### src/rtl/addr8s_sum_accum.sv
// Accumulates NSAMP signed 9-bit adder sums into a 16-bit frame total, with valid/ready on both
// sides. Define ADDR8S_ACC_SAT_EN to clamp the total at the 16-bit limits and report ovf.
module addr8s_sum_accum #(
  parameter int unsigned NSAMP = 4
) (
  input  logic        clk,
  input  logic        rst_n,
  input  logic        clr,
  input  logic        in_valid,
  output logic        in_ready,
  input  logic [8:0]  sum_in,
  output logic        out_valid,
  input  logic        out_ready,
  output logic [15:0] acc_out,
  output logic        ovf
);

  localparam logic [1:0] StIdle = 2'd0;
  localparam logic [1:0] StAcc  = 2'd1;
  localparam logic [1:0] StOut  = 2'd2;
  localparam logic [7:0] NSampC = 8'(NSAMP);

  logic [1:0]  state_q, state_d;
  logic [15:0] acc_q, acc_d;
  logic [7:0]  cnt_q, cnt_d;
  logic        xfer;
  logic [15:0] base, sum_ext, add_res;
  logic [7:0]  cnt_inc;

  assign in_ready  = (state_q != StOut);
  assign out_valid = (state_q == StOut);
  assign acc_out   = acc_q;
  assign xfer      = in_valid & in_ready;
  assign sum_ext   = {{7{sum_in[8]}}, sum_in};
  // The first sample of a frame starts from zero rather than the previous total.
  assign base      = (state_q == StIdle) ? 16'd0 : acc_q;
  assign cnt_inc   = (state_q == StIdle) ? 8'd1 : cnt_q + 8'd1;

`ifdef ADDR8S_ACC_SAT_EN
  logic [16:0] add_wide;
  logic        add_ovf;
  logic        ovf_q, ovf_d;

  assign add_wide = {base[15], base} + {sum_ext[15], sum_ext};
  assign add_ovf  = add_wide[16] ^ add_wide[15];
  assign add_res  = !add_ovf ? add_wide[15:0] : (add_wide[16] ? 16'h8000 : 16'h7fff);
  assign ovf      = ovf_q;
`else
  assign add_res  = base + sum_ext;
  assign ovf      = 1'b0;
`endif

  always_comb begin
    state_d = state_q;
    acc_d   = acc_q;
    cnt_d   = cnt_q;
`ifdef ADDR8S_ACC_SAT_EN
    ovf_d   = ovf_q;
`endif
    if (clr) begin
      state_d = StIdle;
      acc_d   = 16'd0;
      cnt_d   = 8'd0;
`ifdef ADDR8S_ACC_SAT_EN
      ovf_d   = 1'b0;
`endif
    end else begin
      case (state_q)
        StIdle, StAcc: begin
          if (xfer) begin
            acc_d   = add_res;
            cnt_d   = cnt_inc;
            state_d = (cnt_inc == NSampC) ? StOut : StAcc;
`ifdef ADDR8S_ACC_SAT_EN
            ovf_d   = ((state_q == StIdle) ? 1'b0 : ovf_q) | add_ovf;
`endif
          end
        end
        StOut: begin
          if (out_ready) begin
            state_d = StIdle;
            cnt_d   = 8'd0;
          end
        end
        default: begin
          state_d = StIdle;
          cnt_d   = 8'd0;
        end
      endcase
    end
  end

  always_ff @(posedge clk or negedge rst_n) begin
    if (!rst_n) begin
      state_q <= StIdle;
      acc_q   <= 16'd0;
      cnt_q   <= 8'd0;
`ifdef ADDR8S_ACC_SAT_EN
      ovf_q   <= 1'b0;
`endif
    end else begin
      state_q <= state_d;
      acc_q   <= acc_d;
      cnt_q   <= cnt_d;
`ifdef ADDR8S_ACC_SAT_EN
      ovf_q   <= ovf_d;
`endif
    end
  end

endmodule

### config.mk
export PLATFORM = asap7
export DESIGN_NAME = addr8s_sum_accum
export DESIGN_NICKNAME = d
export VERILOG_FILES = /design/src/rtl/addr8s_sum_accum.sv
export SDC_FILE = /design/constraint.sdc
export NUM_CORES = 1
export LEC_CHECK = 0
export ABC_AREA = 1
export BUFFER_PORTS_ARGS = -buffer_cell BUFx2_ASAP7_75t_R
export CORE_UTILIZATION = 64
export CORNER = TC
export DETAILED_ROUTE_END_ITERATION = 7
export PLACE_DENSITY = 0.87
export SLEW_MARGIN = 0
export SYNTH_ARGS = -nofsm -noshare
export SYNTH_HDL_FRONTEND = slang
export SYNTH_SLANG_ARGS = --single-unit
### constraint.sdc
# times in ps, capacitances in fF
create_clock -name clk -period 666 [get_ports clk]
set_input_delay 66.6 -clock clk [delete_from_list [all_inputs] [get_ports clk]]
set_output_delay 66.6 -clock clk [all_outputs]
set_load 0.5 [all_outputs]
==> reports/qor.txt, run 1 <==
status -> completed
CTS clock-pin slew for the worst setup and hold paths -> 49 ps
post-route ant nets -> 0
Multi-input gate area -> 25.25 sq um
Post-Syn Area -> 38.93 sq um
row cnt -> 28
placed cell areas -> 42.70 sq um
critical path's slowest cell -> DFFASRHQNx1
fin nets -> 386
htree depth -> 1
first-pass GRT wire length -> 1.188 mm
syn_area_per_cell -> 0.1213 sq um
Hold Vio Cnt, Final -> 0
Chip Height -> 9.799 microns
Worst R2R Start -> state_q[0]
Finished Layout Cells -> 426
core area -> 58.38 sq um
total power -> 96.18 uW
placer congestion estimate -> 0.5712
CTS tree -> built
worst slew pin tran -> 228.2 ps
CTS Sinks -> 26
postcts setup bufs -> 0
layout cell share with drive strength beyond 1 -> 23.78%
design area -> 43.00 sq um
most frequent cells in the layout -> INVx1, OAI21x1, NAND2x1, AOI21x1, BUFx2
Critical Path Start Type -> flop
buffers plus inverters on the worst setup path -> 2
Area Growth Syn to Fin -> 10.45%
io pins -> 33
Slew Limit Fails -> 0
DP HPWL -> 572.9 microns
ant diodes -> 0
vias -> 2793
DR DRC count -> 0
Min-Delay Path Class -> in -> async
max-cap check violation count -> 0
Seq. cell area -> 9.856 sq um
crit-path leading delay family -> flip-flops
1st-iter DRT viols -> 57
maximum VDD drop -> 0.0008217 V
Rel. slew slack -> 28.70%
placed cells -> 422
end of the worst register-to-register path -> acc_out[14]
vias per cell -> 6.556
Die ar. -> 96.02 sq um
Initial Util -> 66.68%
CTS resizes -> 0
Tcrit/Tclk final -> 67.20%
post-synth cell types -> 34
Die W -> 9.799 microns
Core Util, Final -> 73.65%
Skew-Pair Late Insertion Delay -> 54 ps
gr ovfl total -> 0
endpoint type of the worst setup path -> flop
Lkg Pwr -> 0.03078 uW
Worst EP required -> 700 ps
Max stage delay on crit path -> 164 ps
post-route setup TNS -> 0 ps
drt first pass iters -> 4
vias in the first global route -> 2682
FF-to-FF path depth -> 11
total global-route track usage -> 9.412%
flip-flop and latch count after synthesis -> 26
critical path class -> reg -> reg
Reg2Reg Setup Slack -> 218 ps
clock tree buffer depth -> 2
DRT Wirelength -> 709 microns
pwr/cell area -> 2237 nW/um^2
commonest non-fill, non-tap cell in the layout -> INVx1
CTS Root Cell -> BUFx2
TritonCTS Buffers -> 3
critical path cell sequence -> AOI21x1, NAND2x1, INVx2, FAx1, NOR2x1, NAND2x1, AOI21x1, INVx2, OAI21x1, AND2x2, OAI21x1
FILL cells -> 333
CP max FO -> 20
sequential area share after synthesis -> 25.32%
Syn Inst Count -> 321
largest net degree at the start of global routing -> 27
fmax -> 2234 MHz
Avg WL per Cell -> 1.664 microns
Final Skew -> 5.560 ps
IO Port Bufs -> 31
CTS Hold Buffers Added -> 0
Setup Viol. Count Final -> 0
crit path DAT -> 482 ps
RSZ-0062 raised after global routing -> no
Syn. warnings -> 1
min cycle time layout -> 447.6 ps
-- worst max path at each step --
stage / startpoint / endpoint / slack [ps] / cells past startpoint
floorplan: state_q[0] / acc_out[14] / 341 / 12
global placement: state_q[0] / acc_out[14] / 236 / 11
detailed placement: state_q[0] / acc_out[12] / 222 / 10
CTS: state_q[0] / acc_out[14] / 220 / 11
global route: state_q[0] / acc_out[14] / 201 / 11
finish: state_q[0] / acc_out[14] / 218 / 11
-- sequential cells by signal (all words and copies together) (netlist names) --
register	cells
cnt_q	8
acc_out	16
state_q	2
-- area by class of cell --
cell class / count / area share [%]
inverter: 55 / 5.866
sequential: 26 / 22.92
tie: 27 / 2.747
tap: 56 / 3.798
clock inverter: 1 / 0.1695
clock buffer: 3 / 0.5086
timing repair buffer: 31 / 5.256
multi-input combinational: 227 / 58.73
-- power by group --
part	leakage (uW)	switching [uW]	internal, uW
Combinational	0.0266	24.6	15.0
Clock	0.000281	15.3	5.37
Sequential	0.00393	3.80	32.1
Total	0.0308	43.7	52.5
-- cell families (layout without fill, tap and decap cells) --
group / Yosys count / after routing / synth area share (%)
fa+ha+maj: 1 / 1 / 0.5243
buf+inv: 66 / 90 / 9.588
other cells: 2 / 27 / 0.2247
compound gates: 112 / 112 / 33.45
flops: 26 / 26 / 25.32
simple gates: 93 / 93 / 22.21
xor+xnor: 21 / 21 / 8.689
-- synthesized netlist by cell type (all sizes together) --
cell type   n  area (sq um)
AND2       10        0.8748
AND3        2        0.1750
AND5        1        0.1166
AO21       11        0.9623
AO22        2        0.2624
AO31        1        0.2333
AO32        7        0.8165
AOI21      35         4.082
AOI211      1        0.1750
BUF        11         1.210
DFFASRHQN  26         9.856
FA          1        0.2041
INV        55         2.522
NAND2      45         4.228
NOR2       33         3.062
OA21        5        0.5103
OA211       1        0.1166
OAI21      44         5.132
OAI22       5        0.7290
OR2         1       0.08748
OR4         1        0.1021
TIEHI       1       0.04374
TIELO       1       0.04374
XNOR2       5        0.8019
XOR2       16         2.581
-- metal layers --
metal  wire length, microns  global-route usage [%]  up-vias
M1                        -                       -     1104
M2                      250                   21.00     1498
M3                      371                   20.51      170
M4                       73                   1.801       21
M5                       14                   1.921        0
M6                        0                       0        0
M7                        0                       0        -
-- metrics by stage --
stage	worst slack [ps]	hold slack, ps
global route	201.4	21.27
finish	218.4	21.13
detailed placement	221.9	62.09
floorplan	341.5	45.44
global placement	236.3	60.58
CTS	219.6	24.81
Note: power is estimated with default switching activity, not from simulation.
==> run 2: changes to the inputs <==
Settings changed: CORE_UTILIZATION 64 to 54, PLACE_DENSITY 0.87 to 0.79.
Clock period 666 ps to 360 ps, I/O delays scaled along.
==> reports/qor.txt, run 2 (synthesized netlist as in run 1, its figures left out) <==
RSZ-0062 raised after global routing -> no (unchanged)
io pins -> 33 (unchanged)
row cnt -> 31 (was 28)
CTS Root Cell -> BUFx2 (unchanged)
min cycle time layout -> 346.8 ps (was 447.6 ps)
clock tree buffer depth -> 2 (unchanged)
Area Growth Syn to Fin -> 12.73% (was 10.45%)
Hold Vio Cnt, Final -> 0 (unchanged)
crit path DAT -> 383 ps (was 482 ps)
postcts setup bufs -> 0 (unchanged)
maximum VDD drop -> 0.001651 V (was 0.0008217 V)
Lkg Pwr -> 0.03195 uW (was 0.03078 uW)
most frequent cells in the layout -> INVx1, OAI21x1, NAND2x1, AOI21x1, BUFx2 (unchanged)
FILL cells -> 420 (was 333)
wl on M2 -> 257 microns (was 250 microns)
CTS clock-pin slew for the worst setup and hold paths -> 49 ps (about the same)
Setup Viol. Count Final -> 0 (unchanged)
gr ovfl total -> 0 (unchanged)
Die ar. -> 110.0 sq um (was 96.02 sq um)
Avg WL per Cell -> 1.645 microns (was 1.664 microns)
CTS tree -> built (unchanged)
Chip Height -> 10.49 microns (was 9.799 microns)
pwr/cell area -> 4086 nW/um^2 (was 2237 nW/um^2)
DR DRC count -> 0 (unchanged)
vias in the first global route -> 2685 (was 2682)
max reg flops -> 16 (unchanged)
critical path class -> reg -> reg (unchanged)
Seq. cell area -> 9.856 sq um (unchanged)
core area -> 70.51 sq um (was 58.38 sq um)
post-route ant nets -> 0 (unchanged)
TritonCTS Buffers -> 3 (unchanged)
Slew Limit Fails -> 0 (unchanged)
largest net degree at the start of global routing -> 27 (unchanged)
Tcrit/Tclk final -> 96.34% (was 67.20%)
first-pass GRT wire length -> 1.207 mm (was 1.188 mm)
DRT Wirelength -> 724 microns (was 709 microns)
routed wire length on M3 -> 383 microns (was 371 microns)
vias -> 2825 (was 2793)
endpoint type of the worst setup path -> flop (unchanged)
total power -> 179.3 uW (was 96.18 uW)
DP HPWL -> 583.1 microns (was 572.9 microns)
fmax -> 2883 MHz (was 2234 MHz)
ant diodes -> 0 (unchanged)
hold wc startpoint -> clr
vias per cell -> 6.420 (was 6.556)
Worst EP required -> 396 ps (was 700 ps)
placer congestion estimate -> 0.5765 (was 0.5712)
Skew-Pair Late Insertion Delay -> 53 ps (was 54 ps)
commonest non-fill, non-tap cell in the layout -> INVx1 (unchanged)
Initial Util -> 55.21% (was 66.68%)
IO Port Bufs -> 31 (unchanged)
CTS Sinks -> 26 (unchanged)
htree depth -> 1 (unchanged)
Multi-input gate area -> 25.25 sq um (unchanged)
Min-Delay Path Class -> in -> reg (was in -> async)
DR WL M4 -> 67 microns (was 73 microns)
drt first pass iters -> 3 (was 4)
Rel. slew slack -> 61.06% (was 28.70%)
status -> completed (unchanged)
Worst R2R Start -> state_q[0] (unchanged)
worst slew pin tran -> 124.6 ps (was 228.2 ps)
max-cap check violation count -> 0 (unchanged)
total global-route track usage -> 8.309% (was 9.412%)
fin nets -> 394 (was 386)
worst setup path start -> state_q[0] (unchanged)
Critical Path Start Type -> flop (unchanged)
CP max FO -> 18 (was 20)
layout cell share with drive strength beyond 1 -> 25.40% (was 23.78%)
Final Skew -> 5.337 ps (was 5.560 ps)
1st-iter DRT viols -> 96 (was 57)
post-route setup TNS -> 0 ps (unchanged)
Die W -> 10.49 microns (was 9.799 microns)
run 2: critical path: stages, from the launching register on:
cell and delay, ps:
DFFASRHQNx1 80, BUFx4f 45, AOI21x1 32, NAND2x1 34
AOI21x1 23, INVx1 24, OAI21x1 16, AOI21x1 17
OAI21x1 17, AND2x2 25, OAI21x1 12
run 2: metrics by stage:
stage          area, sq um  setup slack, ps  hold slack [ps]  std cells  utilization [%]
4_1_cts              43.86            7.637            1.271        440            62.20
6_report             43.89            13.18            2.024        440            62.24
3_5_place_dp         43.49            13.08            60.01        435            61.68
2_1_floorplan        40.02            35.48            14.84        346                -
5_1_grt              43.89            2.221            1.328        440            62.24
3_3_place_gp         43.49            19.11            60.02        435            61.68
run 2: layout make-up:
cell class              count  share of cell area, %
tie cells                  27                  2.691
inverters                  55                  5.748
flip-flops and latches     26                  22.46
multi-input cells         227                  57.54
clock buffers               3                 0.4983
repair buffers             39                  6.777
clock inverters             1                 0.1661
well taps                  62                  4.120
run 2: path summary, 6_finish.rpt:
check,to,slack (ps),cells past startpoint
max in group asynchronous,acc_out[4],319,2
max,acc_out[13],13,10
max reg2reg,acc_out[13],13,10
min,cnt_q[7],2,3
min reg2reg,cnt_q[7],60,1
min in group asynchronous,cnt_q[4],7,2
run 2: metal layers:
layer / up-vias / global-route usage, % / part of all wire [%]
M7: - / 0 / 0
M6: 0 / 0 / 0
M5: 0 / 1.759 / 2.2
M4: 21 / 1.653 / 9.3
M3: 131 / 18.34 / 53
M2: 1553 / 18.23 / 35
M1: 1120 / - / -
run 2: where the power goes:
group,switching [uW],internal (uW)
logic,47.8,28.9
clock network,28.4,9.93
registers,4.89,59.4
total,81.0,98.2
run 2: what timing repair did:
item | 4_1_cts | 5_1_grt
setup endpoints to repair | 0 | 5
resized for setup | 0 | 1
hold endpoints to repair | 26 | 0
hold buffers | 1 | 0
==> run 3: changes to the inputs <==
Settings changed: CORE_UTILIZATION 54 to 30, PLACE_DENSITY 0.79 to default, RECOVER_POWER from default to 100, SKIP_LAST_GASP from default to 1.
==> reports/qor.txt, run 3 (synthesized netlist as in run 1, its figures left out) <==
CP max FO -> 10 (was 18)
vias in the first global route -> 2674 (was 2685)
min cycle time layout -> 337.1 ps (was 346.8 ps)
total power -> 187.2 uW (was 179.3 uW)
vias per cell -> 6.170 (was 6.420)
CTS Root Cell -> BUFx4 (was BUFx2)
Die ar. -> 179.3 sq um (was 110.0 sq um)
largest net degree at the start of global routing -> 27 (unchanged)
TritonCTS Buffers -> 3 (unchanged)
Critical Path Start Type -> flop (unchanged)
IO Port Bufs -> 31 (unchanged)
commonest non-fill, non-tap cell in the layout -> INVx1 (unchanged)
clock tree buffer depth -> 2 (unchanged)
Final Skew -> 2.806 ps (was 5.337 ps)
crit path DAT -> 377 ps (was 383 ps)
Chip Height -> 13.39 microns (was 10.49 microns)
gr ovfl total -> 0 (unchanged)
status -> completed (unchanged)
postcts setup bufs -> 0 (unchanged)
Avg WL per Cell -> 1.708 microns (was 1.645 microns)
endpoint type of the worst setup path -> flop (unchanged)
Skew-Pair Late Insertion Delay -> 56 ps (was 53 ps)
RSZ-0062 raised after global routing -> no (unchanged)
DP HPWL -> 637.8 microns (was 583.1 microns)
CTS Sinks -> 26 (unchanged)
max-cap check violation count -> 0 (unchanged)
layout cell share with drive strength beyond 1 -> 24.40% (was 25.40%)
io pins -> 33 (unchanged)
Slew Limit Fails -> 0 (unchanged)
worst setup path start -> state_q[1] (was state_q[0])
Area Growth Syn to Fin -> 13.78% (was 12.73%)
placer congestion estimate -> 0.5818 (was 0.5765)
core area -> 125.5 sq um (was 70.51 sq um)
fin nets -> 393 (was 394)
CTS tree -> built (unchanged)
post-route ant nets -> 0 (unchanged)
Die W -> 13.39 microns (was 10.49 microns)
drt first pass iters -> 2 (was 3)
Worst R2R Start -> state_q[1] (was state_q[0])
ant diodes -> 0 (unchanged)
Min-Delay Path Class -> in -> reg (unchanged)
hold wc startpoint -> clr (unchanged)
max reg flops -> 16 (unchanged)
critical path class -> reg -> reg (unchanged)
post-route setup TNS -> 0 ps (unchanged)
worst slew pin tran -> 123.4 ps (was 124.6 ps)
fmax -> 2967 MHz (was 2883 MHz)
Lkg Pwr -> 0.03170 uW (was 0.03195 uW)
1st-iter DRT viols -> 62 (was 96)
Initial Util -> 31.01% (was 55.21%)
CTS clock-pin slew for the worst setup and hold paths -> 31 ps (was 49 ps)
Hold Vio Cnt, Final -> 0 (unchanged)
first-pass GRT wire length -> 1.267 mm (was 1.207 mm)
total global-route track usage -> 5.445% (was 8.309%)
vias -> 2832 (was 2825)
Setup Viol. Count Final -> 0 (unchanged)
Tcrit/Tclk final -> 93.63% (was 96.34%)
row cnt -> 41 (was 31)
DR DRC count -> 0 (unchanged)
most frequent cells in the layout -> INVx1, OAI21x1, NAND2x1, AOI21x1, BUFx2 (unchanged)
DRT Wirelength -> 784 microns (was 724 microns)
Rel. slew slack -> 61.43% (was 61.06%)
Worst EP required -> 400 ps (was 396 ps)
htree depth -> 1 (unchanged)
maximum VDD drop -> 0.0009813 V (was 0.001651 V)
pwr/cell area -> 4226 nW/um^2 (was 4086 nW/um^2)
-- run 3: cell types whose count changed in the layout (fill, tap and decap cells not counted), sizes merged --
cell | before | now
BUF | 42 | 41
-- run 3: final cells by class --
cell class	instances	area, sq um
fillers	666	81.24
well taps	82	2.391
repair buffers	38	2.843
flip-flops and latches	26	9.856
clock buffers	3	0.3062
multi-input cells	227	25.14
clock inverters	1	0.07290
inverters	55	2.508
tie cells	27	1.181
-- run 3: path summary, 6_finish.rpt --
| kind | endpoint | slack (ps) | cells past startpoint |
|---|---|---|---|
| max in group asynchronous | state_q[0] | 322 | 2 |
| worst min register to register | cnt_q[7] | 61 | 1 |
| min in group asynchronous | cnt_q[3] | 10 | 2 |
| worst max register to register | acc_out[14] | 23 | 11 |
| worst min-delay path | cnt_q[7] | 4 | 3 |
| worst max-delay path | acc_out[14] | 23 | 11 |
-- run 3: per-stage QoR --
stage                     instances  hold slack, ps  utilization [%]  area (sq um)  setup slack [ps]
after floorplan                 346           14.84                -         40.02             35.48
after global placement          454           60.60            35.04         43.99             31.46
after detailed placement        454           61.77            35.04         43.99             29.81
after CTS                       459           3.092            35.40         44.44             27.85
after global routing            459           4.436            35.28         44.29             8.409
final                           459           4.310            35.28         44.29             22.92
-- run 3: critical path, stage by stage (launching register included) --
cell	delay [ps]
DFFASRHQNx1	78
BUFx2	47
AOI21x1	32
XOR2x2	43
NAND2x2	23
INVx2	9
NAND2x1	14
INVx2	11
NAND2x1	12
OAI21x1	14
AND2x2	23
OAI21x1	11
-- run 3: layer usage --
metal  up-vias  wire [microns]  GRT usage, %  share of wire, %
M6           0               0             0                 0
M1        1119               -             -                 -
M4          21              49         1.115               6.3
M3          99             389         11.49                50
M7           -               0             0                 0
M5           0              22         1.397               2.8
M2        1593             322         12.35                41
-- run 3: repair_timing --
item                                   in CTS  in global routing
gates resized for setup                     0                  0
endpoints found under the hold margin      26                  0
hold buffers                                1                  0
-- run 3: where the power goes --
group	internal (uW)	leakage [uW]	total [uW]	switching, uW
clock network	16.5	0.000435	46.1	29.6
logic	28.7	0.0273	76.6	47.8
registers	59.6	0.00393	64.6	4.92
